$ cat src/rtl/cordic_rotator.sv
// cordic_rotator: iterative rotation-mode CORDIC, signed Q3.29.
// Folds the angle into [-pi/2, pi/2], pre-scales by the CORDIC gain and
// runs ITER shift-add micro-rotations. X ends as cos(angle) and Y as sin(angle).
//
// Ports:
//   clk      - system clock, rising edge
//   rst      - asynchronous active-high reset; aborts any computation
//   start    - request pulse, accepted in IDLE and DONE only
//   angle_in - signed angle in radians, Q3.29 (saturated to [-pi, pi])
//   X, Y     - registered cosine / sine; update only when entering DONE
//   done     - one-cycle pulse while X/Y hold a fresh result
//   busy     - high during PREP and ROT
module cordic_rotator #(
  parameter int WIDTH = 32,
  parameter int ITER  = 24
) (
  input  logic                    clk,
  input  logic                    rst,
  input  logic                    start,
  input  logic signed [WIDTH-1:0] angle_in,
  output logic signed [WIDTH-1:0] X,
  output logic signed [WIDTH-1:0] Y,
  output logic                    done,
  output logic                    busy
);

  localparam logic signed [WIDTH-1:0] PI          = WIDTH'(32'sh6487_ED51);
  localparam logic signed [WIDTH-1:0] NEG_PI      = -PI;
  localparam logic signed [WIDTH-1:0] HALF_PI     = WIDTH'(32'sh3243_F6A9);
  localparam logic signed [WIDTH-1:0] NEG_HALF_PI = -HALF_PI;
  localparam logic signed [WIDTH-1:0] KGAIN       = WIDTH'(32'sh136E_9DB5);
  localparam logic signed [WIDTH-1:0] NEG_KGAIN   = -KGAIN;
  localparam logic [4:0]              LAST        = 5'(ITER - 1);

  typedef enum logic [1:0] {IDLE, PREP, ROT, DONE} state_t;

  state_t                  state, state_nx;
  logic signed [WIDTH-1:0] x, y, z;
  logic [4:0]              i;

  logic signed [WIDTH-1:0] a_sat, z_fold, x_init;
  logic signed [WIDTH-1:0] x_rot, y_rot, z_rot;
  logic signed [WIDTH-1:0] xs, ys, at;

  // round(atan(2^-idx) * 2^29)
  function automatic logic signed [WIDTH-1:0] atan_entry(input logic [4:0] idx);
    case (idx)
      5'd0:    atan_entry = WIDTH'(32'sh1921_FB54);
      5'd1:    atan_entry = WIDTH'(32'sh0ED6_3383);
      5'd2:    atan_entry = WIDTH'(32'sh07D6_DD7E);
      5'd3:    atan_entry = WIDTH'(32'sh03FA_B753);
      5'd4:    atan_entry = WIDTH'(32'sh01FF_55BB);
      5'd5:    atan_entry = WIDTH'(32'sh00FF_EAAE);
      5'd6:    atan_entry = WIDTH'(32'sh007F_FD55);
      5'd7:    atan_entry = WIDTH'(32'sh003F_FFAB);
      5'd8:    atan_entry = WIDTH'(32'sh001F_FFF5);
      5'd9:    atan_entry = WIDTH'(32'sh000F_FFFF);
      5'd10:   atan_entry = WIDTH'(32'sh0008_0000);
      5'd11:   atan_entry = WIDTH'(32'sh0004_0000);
      5'd12:   atan_entry = WIDTH'(32'sh0002_0000);
      5'd13:   atan_entry = WIDTH'(32'sh0001_0000);
      5'd14:   atan_entry = WIDTH'(32'sh0000_8000);
      5'd15:   atan_entry = WIDTH'(32'sh0000_4000);
      5'd16:   atan_entry = WIDTH'(32'sh0000_2000);
      5'd17:   atan_entry = WIDTH'(32'sh0000_1000);
      5'd18:   atan_entry = WIDTH'(32'sh0000_0800);
      5'd19:   atan_entry = WIDTH'(32'sh0000_0400);
      5'd20:   atan_entry = WIDTH'(32'sh0000_0200);
      5'd21:   atan_entry = WIDTH'(32'sh0000_0100);
      5'd22:   atan_entry = WIDTH'(32'sh0000_0080);
      5'd23:   atan_entry = WIDTH'(32'sh0000_0040);
      5'd24:   atan_entry = WIDTH'(32'sh0000_0020);
      5'd25:   atan_entry = WIDTH'(32'sh0000_0010);
      5'd26:   atan_entry = WIDTH'(32'sh0000_0008);
      5'd27:   atan_entry = WIDTH'(32'sh0000_0004);
      5'd28:   atan_entry = WIDTH'(32'sh0000_0002);
      5'd29:   atan_entry = WIDTH'(32'sh0000_0001);
      default: atan_entry = '0;
    endcase
  endfunction

  // Saturate, then fold |a| > pi/2 by rotating half a turn: starting from
  // (-K, 0) and rotating by a -/+ pi lands on (cos a, sin a).
  always_comb begin
    a_sat  = z;
    z_fold = '0;
    x_init = KGAIN;
    if (z > PI)
      a_sat = PI;
    else if (z < NEG_PI)
      a_sat = NEG_PI;
    if (a_sat > HALF_PI) begin
      z_fold = a_sat - PI;
      x_init = NEG_KGAIN;
    end else if (a_sat < NEG_HALF_PI) begin
      z_fold = a_sat + PI;
      x_init = NEG_KGAIN;
    end else begin
      z_fold = a_sat;
    end
  end

  // One micro-rotation, direction chosen to drive z toward zero.
  always_comb begin
    xs = x >>> i;
    ys = y >>> i;
    at = atan_entry(i);
    if (!z[WIDTH-1]) begin
      x_rot = x - ys;
      y_rot = y + xs;
      z_rot = z - at;
    end else begin
      x_rot = x + ys;
      y_rot = y - xs;
      z_rot = z + at;
    end
  end

  always_ff @(posedge clk or posedge rst) begin
    if (rst)
      state <= IDLE;
    else
      state <= state_nx;
  end

  always_comb begin
    state_nx = state;
    busy     = 1'b0;
    done     = 1'b0;
    case (state)
      IDLE: if (start) state_nx = PREP;
      PREP: begin
        busy     = 1'b1;
        state_nx = ROT;
      end
      ROT: begin
        busy = 1'b1;
        if (i == LAST) state_nx = DONE;
      end
      DONE: begin
        done     = 1'b1;
        state_nx = start ? PREP : IDLE;
      end
      default: state_nx = IDLE;
    endcase
  end

  // z doubles as the latched angle until PREP replaces it with the folded one.
  always_ff @(posedge clk or posedge rst) begin
    if (rst) begin
      x <= '0;
      y <= '0;
      z <= '0;
      i <= '0;
      X <= '0;
      Y <= '0;
    end else begin
      case (state)
        IDLE, DONE: if (start) z <= angle_in;
        PREP: begin
          x <= x_init;
          y <= '0;
          z <= z_fold;
          i <= '0;
        end
        ROT: begin
          x <= x_rot;
          y <= y_rot;
          z <= z_rot;
          i <= i + 5'd1;
          if (i == LAST) begin
            X <= x_rot;
            Y <= y_rot;
          end
        end
        default: ;
      endcase
    end
  end

endmodule

$ cat config.mk
export PLATFORM = ihp-sg13g2
export DESIGN_NAME = cordic_rotator
export DESIGN_NICKNAME = d
export VERILOG_FILES = /design/src/rtl/cordic_rotator.sv
export SDC_FILE = /design/constraint.sdc
export NUM_CORES = 1
export LEC_CHECK = 0
export ABC_CLOCK_PERIOD_IN_PS = 6100
export BUFFER_PORTS_ARGS = -buffer_cell sg13g2_buf_4
export CAP_MARGIN = 10
export CORE_MARGIN = 18
export CORE_UTILIZATION = 45
export DETAILED_ROUTE_END_ITERATION = 6
export PLACE_DENSITY = 0.67
export SYNTH_ARGS = -nofsm -noshare
export SYNTH_HDL_FRONTEND = slang
export SYNTH_SLANG_ARGS = --single-unit
$ cat constraint.sdc
create_clock -name clk -period 6.1 [get_ports clk]
set_clock_uncertainty 0.15 [all_clocks]
set_input_delay 0.305 -clock clk [delete_from_list [all_inputs] [get_ports clk]]
set_output_delay 0.305 -clock clk [all_outputs]
set_load 0.02 [all_outputs]
$ cat ihp-sg13g2_excerpts/config.mk
# From ihp-sg13g2/config.mk (excerpt)
# The design's config.mk overrides what is set with ?=.
export DONT_USE_CELLS += \
sg13g2_lgcp_1 \
sg13g2_sighold \
sg13g2_slgcp_1 \
sg13g2_dfrbp_2
export IO_PLACER_V ?= Metal2
export IO_PLACER_H ?= Metal3
export MIN_ROUTING_LAYER    ?= Metal2
export MAX_ROUTING_LAYER    ?= Metal5
$ cat ihp-sg13g2_excerpts/tech.lef
# From ihp-sg13g2/lef/sg13g2_tech.lef (excerpt)
LAYER Metal1
  TYPE ROUTING ;
  DIRECTION HORIZONTAL ;
  PITCH 0.42 ;
  WIDTH 0.16 ;
END Metal1
LAYER Metal2
  TYPE ROUTING ;
  DIRECTION VERTICAL ;
  PITCH 0.48 ;
  WIDTH 0.20 ;
END Metal2
LAYER Metal3
  TYPE ROUTING ;
  DIRECTION HORIZONTAL ;
  PITCH 0.42 ;
  WIDTH 0.20 ;
END Metal3
LAYER Metal4
  TYPE ROUTING ;
  DIRECTION VERTICAL ;
  PITCH 0.48 ;
  WIDTH 0.20 ;
END Metal4
LAYER Metal5
  TYPE ROUTING ;
  DIRECTION HORIZONTAL ;
  PITCH 0.42 ;
  WIDTH 0.20 ;
END Metal5
# From ihp-sg13g2/lef/sg13g2_stdcell.lef (excerpt)
SITE CoreSite
  CLASS CORE ;
  SIZE 0.48 BY 3.78 ;
END CoreSite
$ cat ihp-sg13g2_excerpts/setRC.tcl
# From ihp-sg13g2/setRC.tcl (excerpt)
# kohm/um and pF/um, for estimates until the routed wires are extracted.
set_layer_rc -layer Metal2 -resistance 2.53519E-03 -capacitance 1.69121E-04
set_layer_rc -layer Metal3 -resistance 1.54329E-03 -capacitance 1.82832E-04
set_layer_rc -layer Metal4 -resistance 6.31424E-04 -capacitance 1.66454E-04
set_layer_rc -layer Metal5 -resistance 6.84051E-04 -capacitance 8.57431E-05
set_wire_rc -signal -resistance 2.07259E-03 -capacitance 1.73072E-04
set_wire_rc -clock -resistance 2.48603E-03 -capacitance 1.44812E-04
$ cat ihp-sg13g2_excerpts/cells.lib
/* Parts of the Liberty data used for synthesis and timing (excerpt, values as in the source).
   Cells: for some kinds of gate, the type with the most instances after synthesis (run 1). It also
   covers part of the worst setup path after layout (run 1). Delay tables are given for some arcs of
   that path, cut to the rows and columns near its slews and loads. Of an arc's conditions, only
   those that set its delay on the path are kept. The other tables are samples, cut to their first
   index points. Everything else is left out. */
/* ihp-sg13g2/lib/sg13g2_stdcell_typ_1p20V_25C.lib */
library (sg13g2_stdcell_typ_1p20V_25C) {
  delay_model : table_lookup;
  capacitive_load_unit (1,pf);
  leakage_power_unit : "1pW";
  time_unit : "1ns";
  voltage_unit : "1V";
  nom_temperature : 25;
  nom_voltage : 1.2;
  operating_conditions (sg13g2_stdcell_typ_1p20V_25C) {
    process : 1;
    temperature : 25;
    voltage : 1.2;
  }
  power_lut_template (POWER_7x7ds1) {
    variable_1 : input_transition_time;
    variable_2 : total_output_net_capacitance;
  }
  lu_table_template (TIMING_DELAY_7x7ds1) {
    variable_1 : input_net_transition;
    variable_2 : total_output_net_capacitance;
  }
  cell (sg13g2_a21oi_1) {
    area : 9.072;
    cell_leakage_power : 114.477;
    pin (Y) {
      direction : "output";
      function : "!((A1*A2)+B1)";
    }
    pin (A1) {
      direction : "input";
      capacitance : 0.00301392;
    }
    pin (A2) {
      direction : "input";
      capacitance : 0.00304949;
    }
    pin (B1) {
      direction : "input";
      capacitance : 0.00287829;
    }
  }
  cell (sg13g2_buf_1) {
    area : 7.2576;
    cell_leakage_power : 110.317;
    pin (X) {
      direction : "output";
      function : "A";
    }
    pin (A) {
      direction : "input";
      capacitance : 0.00226339;
    }
  }
  cell (sg13g2_buf_2) {
    area : 9.072;
    pin (X) {
      direction : "output";
      function : "A";
      timing () {
        related_pin : "A";
        timing_sense : positive_unate;
        timing_type : combinational;
        cell_rise (TIMING_DELAY_7x7ds1) {
          index_1 ("0.0186, 0.0966, 0.174, 0.3294, 0.6408");
          index_2 ("0.0468, 0.078, 0.1296");
          values ( \
            "0.126202, 0.169967, 0.241918", \
            "0.164723, 0.20844, 0.280341", \
            "0.190429, 0.234213, 0.306203", \
            "0.229717, 0.272788, 0.344359", \
            "0.287749, 0.330368, 0.401223" \
          );
        }
      }
    }
    pin (A) {
      direction : "input";
      capacitance : 0.00261926;
    }
  }
  cell (sg13g2_dfrbpq_1) {
    area : 48.9888;
    pin (Q) {
      direction : "output";
      function : "IQ";
      timing () {
        related_pin : "CLK";
        timing_sense : non_unate;
        timing_type : rising_edge;
        cell_rise (TIMING_DELAY_7x7ds1) {
          index_1 ("0.0186, 0.0966, 0.174");
          index_2 ("0.039, 0.0648");
          values ( \
            "0.264872, 0.336742", \
            "0.303134, 0.374646", \
            "0.328671, 0.400172" \
          );
        }
      }
    }
    pin (CLK) {
      direction : "input";
      capacitance : 0.00276968;
    }
    pin (D) {
      direction : "input";
      capacitance : 0.00141962;
    }
    pin (RESET_B) {
      direction : "input";
      capacitance : 0.00508666;
    }
    ff (IQ,IQN) {
      clear : "RESET_B'";
      clocked_on : "CLK";
      next_state : "D";
    }
  }
  cell (sg13g2_mux2_1) {
    area : 18.144;
    pin (X) {
      direction : "output";
      function : "(!S*A0)+(S*A1)";
      timing () {
        related_pin : "A0";
        timing_sense : positive_unate;
        timing_type : combinational;
        cell_fall (TIMING_DELAY_7x7ds1) {
          index_1 ("0.0966, 0.174");
          index_2 ("0.001, 0.0234");
          values ( \
            "0.128783, 0.204304", \
            "0.152721, 0.23051" \
          );
        }
      }
    }
    pin (A0) {
      direction : "input";
      capacitance : 0.00278055;
    }
    pin (A1) {
      direction : "input";
      capacitance : 0.00288461;
    }
    pin (S) {
      direction : "input";
      capacitance : 0.00505031;
    }
  }
  cell (sg13g2_nand2_1) {
    area : 7.2576;
    cell_leakage_power : 81.2456;
    pin (Y) {
      direction : "output";
      function : "!(A*B)";
      internal_power () {
        related_pin : "B";
        rise_power (POWER_7x7ds1) {
          index_1 ("0.0186, 0.0966");
          index_2 ("0.001, 0.0234, 0.039");
          values ( \
            "0.00191815, 0.00206323, 0.00203896", \
            "0.00176814, 0.00192937, 0.00193448" \
          );
        }
      }
    }
    pin (A) {
      direction : "input";
      capacitance : 0.00288593;
    }
    pin (B) {
      direction : "input";
      capacitance : 0.00297812;
    }
  }
  cell (sg13g2_nor2_1) {
    area : 7.2576;
    cell_leakage_power : 82.9235;
    pin (Y) {
      direction : "output";
      function : "!(A+B)";
    }
    pin (A) {
      direction : "input";
      capacitance : 0.00304068;
    }
    pin (B) {
      direction : "input";
      capacitance : 0.00291906;
    }
  }
  cell (sg13g2_nor4_2) {
    area : 21.7728;
    pin (Y) {
      direction : "output";
      function : "!(A+B+C+D)";
      timing () {
        related_pin : "B";
        timing_sense : negative_unate;
        timing_type : combinational;
        cell_rise (TIMING_DELAY_7x7ds1) {
          index_1 ("0.0966, 0.174");
          index_2 ("0.001, 0.0468");
          values ( \
            "0.131772, 0.407908", \
            "0.148284, 0.429142" \
          );
        }
      }
    }
    pin (A) {
      direction : "input";
      capacitance : 0.00575888;
    }
    pin (B) {
      direction : "input";
      capacitance : 0.00571716;
    }
    pin (C) {
      direction : "input";
      capacitance : 0.00567206;
    }
    pin (D) {
      direction : "input";
      capacitance : 0.00553397;
    }
  }
  cell (sg13g2_o21ai_1) {
    area : 9.072;
    cell_leakage_power : 126.64;
    pin (Y) {
      direction : "output";
      function : "!((A1+A2)*B1)";
      internal_power () {
        related_pin : "B1";
        rise_power (POWER_7x7ds1) {
          index_1 ("0.0186, 0.0966, 0.174");
          index_2 ("0.001, 0.0234, 0.039");
          values ( \
            "0.00172614, 0.00224959, 0.00224182", \
            "0.00156982, 0.00200902, 0.00204874", \
            "0.00172095, 0.00186158, 0.00200056" \
          );
        }
      }
    }
    pin (A1) {
      direction : "input";
      capacitance : 0.00337155;
    }
    pin (A2) {
      direction : "input";
      capacitance : 0.0033406;
    }
    pin (B1) {
      direction : "input";
      capacitance : 0.00320963;
    }
  }
  cell (sg13g2_or2_1) {
    area : 9.072;
    pin (X) {
      direction : "output";
      function : "(A+B)";
      timing () {
        related_pin : "B";
        timing_sense : positive_unate;
        timing_type : combinational;
        cell_rise (TIMING_DELAY_7x7ds1) {
          index_1 ("0.0966, 0.174, 0.3294");
          index_2 ("0.0234, 0.039");
          values ( \
            "0.152687, 0.196159", \
            "0.174958, 0.218268", \
            "0.208057, 0.251153" \
          );
        }
      }
    }
    pin (A) {
      direction : "input";
      capacitance : 0.00246875;
    }
    pin (B) {
      direction : "input";
      capacitance : 0.00229712;
    }
  }
  cell (sg13g2_xor2_1) {
    area : 14.5152;
    pin (X) {
      direction : "output";
      function : "(A^B)";
      timing () {
        related_pin : "A";
        timing_sense : positive_unate;
        timing_type : combinational;
        when : "!B";
        cell_rise (TIMING_DELAY_7x7ds1) {
          index_1 ("0.0186, 0.0966, 0.174");
          index_2 ("0.001, 0.0234, 0.039");
          values ( \
            "0.0718354, 0.20564, 0.296091", \
            "0.108702, 0.241829, 0.332504", \
            "0.133612, 0.266107, 0.356604" \
          );
        }
      }
    }
    pin (A) {
      direction : "input";
      capacitance : 0.00574527;
    }
    pin (B) {
      direction : "input";
      capacitance : 0.00513561;
    }
  }
}
# After elaboration in Yosys (flattened, before gate mapping)
# Memory sizes are Yosys's and may differ from the RTL's.
# Index checks and enable logic that the tools add are counted.
dict set report word_totals {
  ff_bits 167
  latch_bits 0
  ramBits 0
  rom_bits 928
  in_bits 35
  out_inout_bits 66
  word_cells 56
  n_memories 1
}
dict set report classes {
  n_addsub 9
  mul 0
  div_mod_pow 0
  n_lt_le_gt_ge 4
  eq_ne 7
  shift 2
  n_mux 20
  bitwise 0
  n_reduce_logical 6
}
# name words width rd rd_ports_with_merged_regs write_ports line
set mem_list {}
lappend mem_list {{(no name shown)} 32 29 1 0 0 47} ;# case (idx)
# operator count
set op_table {}
lappend op_table {{$mux 32} 10}
lappend op_table {{$pmux 32 s2} 2}
lappend op_table {{$add 32x32->32} 3}
lappend op_table {{$pmux 32 s3} 1}
lappend op_table {{$sub 32x32->32} 3}
lappend op_table {{$sshr 32x5->32} 2}
lappend op_table {{$add 32x32->32 const B} 1}
lappend op_table {{$gt 32x31->1 const B} 1}
lappend op_table {{$gt 32x32->1 const B} 1}
lappend op_table {{$lt 32x31->1 const B} 1}
lappend op_table {{$lt 32x32->1 const B} 1}
lappend op_table {{$sub 32x32->32 const B} 1}
lappend op_table {{$pmux 5 s2} 1}
lappend op_table {{$pmux 2 s4} 1}
lappend op_table {{$ne 2x2->1 const B} 3}
lappend op_table {{$add 5x1->5 const B} 1}
lappend op_table {{$eq 5x5->1 const B} 1}
lappend op_table {{$eq 2x2->1 const B} 2}
lappend op_table {{$mux 2} 2}
lappend op_table {{$reduce_and 2->1} 2}
lappend op_table {{$reduce_or 2->1} 2}
lappend op_table {{$mux 1} 3}
lappend op_table {{$eq 2x1->1 const B} 1}
lappend op_table {{$logic_not 2->1} 1}
lappend op_table {{$reduce_bool 2->1} 1}

# Longest topological paths before layout
# Gate-level depths: netlist (run 1).
dict set report logic_depth {
  depth_word 7
  mapped_depth 36
  mapped_depth_nobuf 24
}

# Least setup slack after synthesis (run 1)
# OpenSTA, ideal clock, no wires.
dict set report synth_path {
  kind {flip-flop to flip-flop}
  start {register i[0]}
  end {register x[31]}
  setup_ps 131
  arrival_time_ps 3945
  t_required_ps 5819
  path_slack_ps 1874
  path_stages_with_launch 35
  path_buffers 10
  period_less_slack_ps 4226
  cell_sequence {dfrbpq_1 buf_16 buf_16 mux4_1 mux2_1 mux2_1 buf_2 nor4_1 or2_1 buf_4 nand3_1 or4_1 buf_4 nor3_2 or3_1 buf_1 and3_1 a221oi_1 or2_1 buf_4 and2_1 o21ai_1 nand3_1 a221oi_1 nor4_2 nor4_1 or4_1 buf_4 nor4_1 or3_1 buf_8 o21ai_1 buf_2 a21o_1 nand4_1}
}
dict set report synth_via {
  elab_chain_len 4
  word_cells_on_any_way 5
  cone_classes {add/sub (2); shift (1); mux (2)}
}
# element line
set synth_rtl {}
lappend synth_rtl {{start: declaration} 39} ;# logic [4:0] i;
lappend synth_rtl {{start signal: assignment} 170} ;# i <= i + 5'd1;
lappend synth_rtl {{$sshr 32x5->32 (*)} 106} ;# ys = y >>> i;
lappend synth_rtl {{$sub 32x32->32 or $add 32x32->32 (tied branches)} {109, 113}}
lappend synth_rtl {{$mux 32 (*)} 108} ;# if (!z[WIDTH-1]) begin
lappend synth_rtl {{$pmux 32 s2 (*)} 158} ;# case (state)
lappend synth_rtl {{end signal: assignment} 161} ;# x <= x_init;
lappend synth_rtl {{end signal: assignment} 167} ;# x <= x_rot;
lappend synth_rtl {{end: declaration} 38} ;# logic signed [WIDTH-1:0] x, y, z;
# Mark *: on every way between the ends. The rest lies on a longest branch, timed or not.
# A chain may end at the register's enable or synchronous reset.

# Worst setup path after layout (run 1)
dict set report layout_path {
  start {register i[1]}
  end {register X[30]}
}
dict set report layout_via {
  elab_chain_len 3
  word_cells_on_any_way 6
  cone_classes {add/sub (2); eq/ne (1); shift (1); mux (1); reduce/logical (1)}
}
# element line
set layout_rtl {}
lappend layout_rtl {{$sshr 32x5->32} 106}
lappend layout_rtl {{$sub 32x32->32 or $add 32x32->32 (tied branches)} {109, 113}}
lappend layout_rtl {{$mux 32} 108}
lappend layout_rtl {{end signal: assignment} 172} ;# X <= x_rot;
lappend layout_rtl {{end: declaration} 21} ;# output logic signed [WIDTH-1:0] X,
# Several ways; a longest one is shown, not always the timed one.

# Cells and area after synthesis (run 1), for the excerpt's cell types
# lib_cell count total_area_um2
set synth_cell_usage {}
lappend synth_cell_usage {o21ai_1 389 3529.0}
lappend synth_cell_usage {nand2_1 348 2525.6}
lappend synth_cell_usage {nor2_1 315 2286.1}
lappend synth_cell_usage {a21oi_1 278 2522.0}
lappend synth_cell_usage {buf_1 278 2017.6}
lappend synth_cell_usage {dfrbpq_1 167 8181.1}
lappend synth_cell_usage {mux2_1 120 2177.3}
lappend synth_cell_usage {buf_2 113 1025.1}
lappend synth_cell_usage {xor2_1 47 682.2}
lappend synth_cell_usage {or2_1 42 381.0}
lappend synth_cell_usage {nor4_2 9 196.0}
lappend synth_cell_usage {{types not in the excerpt (32)} 1390 18653.6}
lappend synth_cell_usage {{all cells} 3496 44176.8}

# Cell delays on the worst setup path of the routed design (run 1)
# With extracted wires. A load is pins plus wire; the timer also models wire resistance, so a delay can differ from the table's value at that load.
dict set report layout_path_start {
  kind {flip-flop to flip-flop}
  launch_clock_arrival_ns 0.2989
}
# lib_cell pins edge_in_out wire_delay_in_ns input_transition_ns fanout output_load_pF cell_delay_ns
set layout_path_arcs {}
lappend layout_path_arcs {dfrbpq_1 {CLK -> Q} {rise -> rise} 0.0000 0.0275 7 0.0418 0.2767}
lappend layout_path_arcs {buf_2 {A -> X} {rise -> rise} 0.0005 0.1743 7 0.0528 0.1981}
lappend layout_path_arcs {buf_4 {A -> X} {rise -> rise} 0.0017 0.1153 8 0.0676 0.1750}
lappend layout_path_arcs {buf_2 {A -> X} {rise -> rise} 0.0006 0.0835 8 0.0582 0.1738}
lappend layout_path_arcs {buf_1 {A -> X} {rise -> rise} 0.0009 0.1252 7 0.0569 0.2498}
lappend layout_path_arcs {mux4_1 {S0 -> X} {rise -> fall} 0.0011 0.2360 5 0.0216 0.3485}
lappend layout_path_arcs {mux2_1 {A0 -> X} {fall -> fall} 0.0001 0.1022 1 0.0040 0.1406}
lappend layout_path_arcs {mux2_1 {A1 -> X} {fall -> fall} 0.0000 0.0390 4 0.0250 0.1837}
lappend layout_path_arcs {nor4_1 {B -> Y} {fall -> rise} 0.0006 0.0949 1 0.0036 0.1664}
lappend layout_path_arcs {or2_1 {B -> X} {rise -> rise} 0.0000 0.1287 5 0.0292 0.1776}
lappend layout_path_arcs {nand3_1 {A -> Y} {rise -> fall} 0.0007 0.1246 3 0.0138 0.1633}
lappend layout_path_arcs {nor3_1 {C -> Y} {fall -> rise} 0.0001 0.1446 7 0.0330 0.3876}
lappend layout_path_arcs {{[5 not listed]} -- -- -- -- -- -- --}
lappend layout_path_arcs {a21oi_2 {A1 -> Y} {fall -> rise} 0.0007 0.2370 3 0.0229 0.1679}
lappend layout_path_arcs {a21oi_1 {B1 -> Y} {rise -> fall} 0.0005 0.1299 1 0.0088 0.0791}
lappend layout_path_arcs {nor2_2 {A -> Y} {fall -> rise} 0.0001 0.0739 4 0.0148 0.1002}
lappend layout_path_arcs {a221oi_1 {A1 -> Y} {rise -> fall} 0.0001 0.0808 2 0.0106 0.1252}
lappend layout_path_arcs {nor4_2 {B -> Y} {fall -> rise} 0.0001 0.1103 6 0.0241 0.2742}
lappend layout_path_arcs {nor4_1 {A -> Y} {rise -> fall} 0.0002 0.2548 1 0.0044 0.1158}
lappend layout_path_arcs {or4_1 {B -> X} {fall -> fall} 0.0000 0.0772 3 0.0133 0.2489}
lappend layout_path_arcs {nor4_1 {B -> Y} {fall -> rise} 0.0002 0.0746 1 0.0039 0.1640}
lappend layout_path_arcs {or3_1 {B -> X} {rise -> rise} 0.0000 0.1302 3 0.0154 0.1555}
lappend layout_path_arcs {xor2_1 {A -> X} {rise -> rise} 0.0001 0.0728 3 0.0173 0.1944}
lappend layout_path_arcs {xnor2_1 {B -> Y} {rise -> fall} 0.0002 0.1677 1 0.0062 0.1099}
lappend layout_path_arcs {o21ai_1 {A2 -> Y} {fall -> rise} 0.0001 0.0740 1 0.0019 0.0861}
dict set report layout_capture {
  arrival_time_ns 5.6336
  t_required_ns 6.1112
  path_slack_ns 0.4776
}

==> impl_metrics.env, run 1 <==
export IMPL_holdPathEnd="z[31]"
export IMPL_post_route_period_util_pct=92.2
export IMPL_slew_headroom_pct=69.9
export IMPL_syn2layout_area_growth_pct=3.33
export IMPL_ctsResizeCount=0
export IMPL_routed_wl_mm=114
export IMPL_maxCapViolCount=0
export IMPL_dr_wl_metal4_mm=6.74
export IMPL_drt_iter0_markers=1957
export IMPL_cp_start_kind="flip-flop"
export IMPL_ys_seq_area_share_pct=18.5
export IMPL_antenna_cells=0
export IMPL_grtUsageTotal_pct=11.9
export IMPL_drive_above_1_share_pct=5.79
export IMPL_hold_path_class="input port to flip-flop"
export IMPL_cp_slowest_cell="nor3_1"
export IMPL_setup_viol=0
export IMPL_synth_warnings=1
export IMPL_globalplace_congestion=0.567
export IMPL_dpl_cell_count=3519
export IMPL_reg2reg_depth=28
export IMPL_violations="max-fanout violations"
export IMPL_dpl_instance_area_um2=43400
export IMPL_whs_path_depth=3
export IMPL_numCtsBuffers=49
export IMPL_status="finished, violations left"
export IMPL_cts_sinks=167
export IMPL_clk_pin_slew_ns=0.03
export IMPL_fanout_violations=1
export IMPL_wl_metal2_mm=50.9
export IMPL_overflow=0
export IMPL_cp_required_ns=6.11
export IMPL_grt_first_pass_wirelength_mm=173
export IMPL_fin_nets=3606
export IMPL_grt_max_degree=17
export IMPL_drt_wirelength_per_cell_um=31.8
export IMPL_max_freq_ghz=0.178
export IMPL_critPathKind="flip-flop to flip-flop"
export IMPL_synthDominantCellAreaShare_pct=18.5
export IMPL_finalWorstPathRequiredPeriod_ns=5.62
export IMPL_clock_root_buffer="buf_16"
export IMPL_post_route_cell_area_um2=45700
export IMPL_rsz0062_at_grt="no"
export IMPL_via_per_inst=7.13
export IMPL_initial_core_util_pct=45.5
export IMPL_max_stage_delay_ns=0.39
export IMPL_stdcell_count=3576
export IMPL_synth_top_cells_by_area="dfrbpq_1, o21ai_1, mux4_1"
export IMPL_cts_max_path_buffers=3
export IMPL_syn_avg_cell_area_um2=12.6
export IMPL_io_buffers=100
export IMPL_core_area_um2=97000
export IMPL_crit_path_max_fanout=8
export IMPL_r2r_slack_ns=0.48
export IMPL_hold_slack_ns=0.0903
export IMPL_routed_wl_metal3_mm=55.8
export IMPL_netlist_instances=3496
export IMPL_io_pins=101
export IMPL_drc_errors=0
export IMPL_cts_tree="built"
export IMPL_ys_flop_type="dfrbpq_1"
export IMPL_drtPass1Iterations=5
export IMPL_rows=82
export IMPL_ant_nets=0
export IMPL_insertion_delay_ns=0.34
export IMPL_rr_startpoint="i[1]"
export IMPL_fp_dieW_um=349
export IMPL_antenna_found_initial=0
export IMPL_hold_viol_final=0
export IMPL_synth_cell_types=43
export IMPL_die_h_um=349
export IMPL_yosys_top_cells_count="o21ai_1, nand2_1, nor2_1"
export IMPL_hp_start="angle_in[31]"
export IMPL_slew_viol_final=0
export IMPL_reg2reg_to="X[30]"
export IMPL_nWellTaps=0
export IMPL_first_global_vias=25000
export IMPL_mappedNetlistArea_um2=44200
export IMPL_num_vias=25500
export IMPL_crit_arrival_ns=5.63
export IMPL_synth_net_count=3531
export IMPL_htree_levels=5
export IMPL_tns_ns=0
export IMPL_worst_setup_path_end_kind="flip-flop"
export IMPL_synth_most_common_cell="o21ai_1"
export IMPL_synth_seq_cells=167
export IMPL_yosysTopAreaCell="dfrbpq_1"
export IMPL_dp_hpwl_mm=92.2
export IMPL_worstMarginPinSlew_ns=0.756
export IMPL_die_area_um2=122000
## cell usage in the layout (no fill, tap or decap), types with 88 or more instances in the layout
cell type and n:
a22oi_1 102, mux2_1 120, a21oi_1 278, a221oi_1 88
nor2_1 315, nand3_1 121, buf_4 101, xnor2_1 201
o21ai_1 389, buf_1 392, dfrbpq_1 167, nand2_1 348
inv_1 139
## kinds of logic after synthesis
logic type	share of synthesized area (%)
AND/OR/NAND/NOR	26.1
XOR/XNOR	8.15
multiplexers	12.1
buffers and inverters	13.3
flip-flops	18.5
AO/OA/AOI/OAI	21.8
## how the worst max path moves through the flow
stage | start | slack, ns | cells after the start | endpoint
3_3_place_gp | i[1] | 0.73 | 28 | x[30]
3_5_place_dp | i[1] | 0.58 | 28 | X[30]
4_1_cts | i[1] | 0.57 | 28 | X[30]
5_1_grt | i[1] | 0.04 | 28 | x[30]
2_1_floorplan | i[0] | 1.87 | 34 | x[31]
6_report | i[1] | 0.48 | 28 | X[30]
## metrics by stage
| step | worst slack, ns | util, % |
|---|---|---|
| final | 0.478 | 47.1 |
| after global routing | 0.0387 | 47.1 |
| after CTS | 0.567 | 47.0 |
| after detailed placement | 0.579 | 44.7 |
| after global placement | 0.727 | 44.7 |
| after floorplan | 1.87 | - |
## registers in the layout, summed over array words and instances, names as in the netlist
signal,cells
X,32
z,32
i,5
Y,32
state,2
x,32
y,32
## repair_timing
item | in CTS | in global routing
endpoints found under the hold margin | 0 | 1
setup buffers | 0 | 0
endpoints found under the setup margin | 0 | 0
hold buffers | 0 | 1
## worst max-delay path: cells and delay by family (launching register included)
family | cells | cell delay (ns)
AND/OR/NAND/NOR | 13 | 2.45
multiplexers | 3 | 0.67
buffers and inverters | 4 | 0.80
XOR/XNOR | 4 | 0.68
flip-flops | 1 | 0.28
AO/OA/AOI/OAI | 4 | 0.47
## metal layers
layer   vias up  GRT usage, %  part of all wire [%]
Metal1    12500             -                     -
Metal5        -        0.0809                  0.31
Metal4       34         0.660                   5.9
Metal2    12000          26.2                    45
Metal3      947          21.2                    49
## final cells by class
type,count,area (um^2)
timing repair buffer,496,4350
clock buffer,49,2220
multi-input combinational,2722,30100
sequential,167,8180
fill,6085,51400
clock inverter,7,38.1
inverter,135,744
Power of run 1 is left out: the tool's default activity adds up to more than one toggle a clock period on the data nets, which glitch-free logic cannot reach.
==> run 2, diff against run 1 <==
- ABC_CLOCK_PERIOD_IN_PS: 6100 -> 5300
- CELL_PAD_IN_SITES_DETAIL_PLACEMENT: not set -> 1
- CELL_PAD_IN_SITES_GLOBAL_PLACEMENT: not set -> 2
- CORE_UTILIZATION: 45 -> 41
- PLACE_DENSITY: 0.67 -> 0.89
- clock period: 6.1 -> 5.3 ns (I/O delays scaled with it)
==> impl_metrics.env, run 2 (synthesis gave the netlist of run 1 again) <==
export IMPL_dr_wl_metal4_mm=6.64
export IMPL_finalWorstPathRequiredPeriod_ns=5.00
export IMPL_top_layer="Metal5"
export IMPL_drc_errors=0
export IMPL_fanout_violations=1
export IMPL_cp_required_ns=5.32
export IMPL_grt_first_pass_wirelength_mm=192
export IMPL_layout_common_cells="buf_1, o21ai_1, nand2_1"
export IMPL_setup_viol=0
export IMPL_holdPathEnd="z[31]"
export IMPL_hold_path_class="input port to flip-flop"
export IMPL_cts_max_path_buffers=3
export IMPL_final_common_cell="buf_1"
export IMPL_drt_wirelength_per_cell_um=35.0
export IMPL_cts_tree="built"
export IMPL_worst_setup_path_end_kind="flip-flop"
export IMPL_numCtsBuffers=49
export IMPL_overflow=0
export IMPL_status="finished, violations left"
export IMPL_whs_path_depth=3
export IMPL_crit_arrival_ns=5.02
export IMPL_htree_levels=5
export IMPL_core_area_um2=107000
export IMPL_grt_max_degree=17
export IMPL_fin_util_pct=43.7
export IMPL_io_pins=101
export IMPL_insertion_delay_ns=0.32
export IMPL_reg2reg_depth=30
export IMPL_wl_metal2_mm=60.2
export IMPL_initial_core_util_pct=41.5
export IMPL_nWellTaps=0
export IMPL_routed_wl_mm=128
export IMPL_die_h_um=364
export IMPL_hp_start="angle_in[31]"
export IMPL_drtPass1Iterations=5
export IMPL_critPathBufInv=6
export IMPL_reg2reg_to="z[30]"
export IMPL_rr_startpoint="i[0]"
export IMPL_fillers=7918
export IMPL_critPathKind="flip-flop to flip-flop"
export IMPL_drive_above_1_share_pct=7.67
export IMPL_syn2layout_area_growth_pct=5.51
export IMPL_cp_start_kind="flip-flop"
export IMPL_antenna_found_initial=0
export IMPL_worstMarginPinSlew_ns=0.700
export IMPL_first_global_vias=26500
export IMPL_via_per_inst=7.14
export IMPL_globalplace_congestion=0.579
export IMPL_antenna_cells=0
export IMPL_critPathTopFamily="simple AND/OR/NAND/NOR gates"
export IMPL_fp_dieW_um=364
export IMPL_place_ws_ns=0.184
export IMPL_dp_hpwl_mm=104
export IMPL_timing_final_ws_setup_ns=0.302
export IMPL_grtUsageTotal_pct=12.3
export IMPL_slew_headroom_pct=72.1
export IMPL_ant_nets=0
export IMPL_io_buffers=100
export IMPL_die_area_um2=133000
export IMPL_crit_path_max_fanout=7
export IMPL_clock_root_buffer="buf_16"
export IMPL_num_vias=26200
export IMPL_slew_viol_final=0
export IMPL_routed_wl_metal3_mm=61.2
export IMPL_maxCapViolCount=0
export IMPL_post_route_period_util_pct=94.3
export IMPL_fin_nets=3694
export IMPL_r2r_slack_ns=0.30
export IMPL_cts_sinks=167
export IMPL_max_stage_delay_ns=0.27
export IMPL_hold_viol_final=0
export IMPL_clk_pin_slew_ns=0.02
export IMPL_crit_top_cell="a221oi_1"
export IMPL_max_freq_ghz=0.200
export IMPL_drt_iter0_markers=1680
export IMPL_rows=86
export IMPL_cp_slowest_cell="a221oi_1"
export IMPL_violations="max-fanout violations"
==> run 2: cell count changes in the layout (fill, tap and decap cells not counted), sizes merged <==
cell,previous run,this run
buf,544,632
==> run 2: area by class of cell <==
type                            count  area [um^2]  share of cell area (%)
Sequential cell                   167         8180                    17.6
Timing Repair Buffer              584         5220                    11.2
Inverter                          135          744                    1.60
Multi-Input combinational cell   2722        30200                    64.8
Clock inverter                      7         38.1                  0.0817
Clock buffer                       49         2220                    4.77
==> run 2: worst max-delay path by stage <==
stage          start  endpoint  slack [ns]  depth (start not counted)
6_report        i[0]     z[30]        0.30                         30
4_1_cts         i[0]     y[30]        0.14                         28
3_3_place_gp    i[1]     y[30]        0.31                         27
5_1_grt         i[0]     y[30]        -0.1                         29
3_5_place_dp    i[1]     y[30]        0.18                         27
2_1_floorplan   i[0]     x[31]        1.07                         34
==> run 2: tightest hold or removal path, stage by stage <==
cell and delay [ns]:
buf_4 0.06, a21oi_1 0.08, o21ai_1 0.08
==> run 2: metrics by stage <==
| stage | area [um^2] | TNS, ns | hold slack (ns) | std cells |
|---|---|---|---|---|
| 6_report | 46600 | 0 | 0.0726 | 3664 |
| 5_1_grt | 46600 | -0.273 | 0.0238 | 3664 |
| 4_1_cts | 46100 | 0 | 0.0201 | 3618 |
| 3_5_place_dp | 43800 | 0 | 0.131 | 3561 |
| 3_3_place_gp | 43800 | 0 | 0.126 | 3561 |
| 2_1_floorplan | 44200 | 0 | 0.172 | 3496 |
==> run 2: metal layers <==
metal   vias up  global-route usage [%]
Metal2    12600                    28.0
Metal5        -                  0.0308
Metal3      916                    21.4
Metal1    12700                       -
Metal4       21                   0.528
==> run 2: what timing repair did <==
item,CTS,global route
hold buffers,1,0
endpoints found under the hold margin,1,0
resized for setup,0,24
setup endpoints to repair,0,23
setup buffers,0,46
Power of run 2 is left out for the same reason.
==> run 3, diff against run 2 <==
- ABC_CLOCK_PERIOD_IN_PS: 5300 -> 6400
- CELL_PAD_IN_SITES_DETAIL_PLACEMENT: 1 -> not set
- CELL_PAD_IN_SITES_GLOBAL_PLACEMENT: 2 -> not set
- CORE_UTILIZATION: 41 -> 45
- PLACE_DENSITY: 0.89 -> 0.67
- clock period: 5.3 -> 6.4 ns (I/O delays scaled with it)
==> impl_metrics.env, run 3 (synthesis gave the netlist of run 1 again) <==
export IMPL_cts_tree="built"
export IMPL_setup_viol=0
export IMPL_initial_core_util_pct=45.5
export IMPL_use_metal4_pct=0.511
export IMPL_cts_hold_buf=0
export IMPL_cp_required_ns=6.42
export IMPL_rows=82
export IMPL_hold_slack_ns=0.0890
export IMPL_drt_iter0_markers=1807
export IMPL_numCtsBuffers=49
export IMPL_antenna_cells=0
export IMPL_crit_arrival_ns=5.65
export IMPL_layout_common_cells="buf_1, o21ai_1, nand2_1"
export IMPL_post_route_period_util_pct=87.8
export IMPL_clock_root_buffer="buf_16"
export IMPL_drt_wirelength_per_cell_um=31.8
export IMPL_antenna_found_initial=0
export IMPL_cts_sinks=167
export IMPL_grt_first_pass_wirelength_mm=171
export IMPL_overflow=0
export IMPL_use_metal2_pct=25.7
export IMPL_first_global_vias=24800
export IMPL_fillers=5995
export IMPL_hold_viol_final=0
export IMPL_insertion_delay_ns=0.32
export IMPL_post_route_cell_area_um2=45700
export IMPL_routed_wl_mm=114
export IMPL_dp_hpwl_mm=91.6
export IMPL_maxCapViolCount=0
export IMPL_core_area_um2=97000
export IMPL_io_buffers=100
export IMPL_die_area_um2=122000
export IMPL_grtUsageTotal_pct=11.9
export IMPL_drc_errors=0
export IMPL_rsz0062_at_grt="no"
export IMPL_status="finished, violations left"
export IMPL_num_vias=25700
export IMPL_worstMarginPinSlew_ns=0.865
export IMPL_r2r_slack_ns=0.78
export IMPL_tns_ns=0
export IMPL_slew_viol_final=0
export IMPL_crit_path_max_fanout=8
export IMPL_slew_headroom_pct=65.5
export IMPL_dpl_instance_area_um2=43400
export IMPL_final_common_cell="buf_1"
export IMPL_drtPass1Iterations=5
export IMPL_drive_above_1_share_pct=5.87
export IMPL_critPathKind="flip-flop to flip-flop"
export IMPL_post_cts_setup_buffers=0
export IMPL_syn2layout_area_growth_pct=3.38
export IMPL_max_freq_ghz=0.178
export IMPL_grt_use_metal3_pct=21.4
export IMPL_grt_busiest_layer="Metal2"
export IMPL_nWellTaps=0
export IMPL_fin_nets=3610
export IMPL_io_pins=101
export IMPL_grt_max_degree=17
export IMPL_fp_dieW_um=349
export IMPL_ant_nets=0
export IMPL_ctsResizeCount=0
export IMPL_clk_pin_slew_ns=0.02
export IMPL_hold_path_class="input port to flip-flop"
export IMPL_worst_setup_path_end_kind="flip-flop"
export IMPL_globalplace_congestion=0.540
export IMPL_violations="max-fanout violations"
export IMPL_stdcell_count=3580
export IMPL_cts_max_path_buffers=3
export IMPL_finalWorstPathRequiredPeriod_ns=5.62
export IMPL_cp_start_kind="flip-flop"
export IMPL_die_h_um=349
export IMPL_fanout_violations=1
export IMPL_via_per_inst=7.18
export IMPL_htree_levels=5
export IMPL_dpl_cell_count=3524
## run 3: layout make-up
class	instances	area (um^2)	share of cell area, %
repair buffers	500	4370	9.56
multi-input cells	2722	30100	66.0
flip-flops and latches	167	8180	17.9
clock inverters	7	38.1	0.0834
clock buffers	49	2220	4.87
inverters	135	744	1.63
## run 3: through the flow
step	util (%)	worst slack [ns]
after floorplan	-	2.17
after global placement	44.8	1.01
after detailed placement	44.8	0.881
after CTS	47.1	0.842
after global routing	47.1	0.339
final	47.1	0.778
## run 3: worst paths after layout
check,endpoint,depth (start not counted),startpoint
max in group asynchronous,x[18],7,rst
worst min-delay path,z[30],3,angle_in[30]
min in group asynchronous,Y[28],2,rst
worst max register to register,x[30],27,i[1]
worst min register to register,X[15],2,X[15]
worst max-delay path,x[30],27,i[1]
## run 3: metal layers
metal | wire length (um) | share of wire, %
Metal2 | 49700 | 44
Metal3 | 56100 | 49
Metal4 | 7120 | 6.3
Metal5 | 870 | 0.76
## run 3: critical path: stages (launching register included)
cell      delay, ns
dfrbpq_1       0.27
buf_2          0.24
buf_1          0.29
buf_1          0.26
mux4_1         0.34
mux2_1         0.14
mux2_1         0.17
nor4_1         0.18
or2_1          0.19
nand3_1        0.17
nor3_1         0.43
nor2_1         0.15
xnor2_1        0.20
xnor2_1        0.19
or4_1          0.13
nand3_1        0.21
a21oi_2        0.16
o21ai_1        0.09
nand3_1        0.08
a221oi_1       0.12
nor4_2         0.27
nor3_1         0.11
or4_1          0.25
nor4_1         0.16
or3_1          0.16
xor2_1         0.18
nand2b_1       0.11
nand4_1        0.09
Power of run 3 is left out for the same reason.
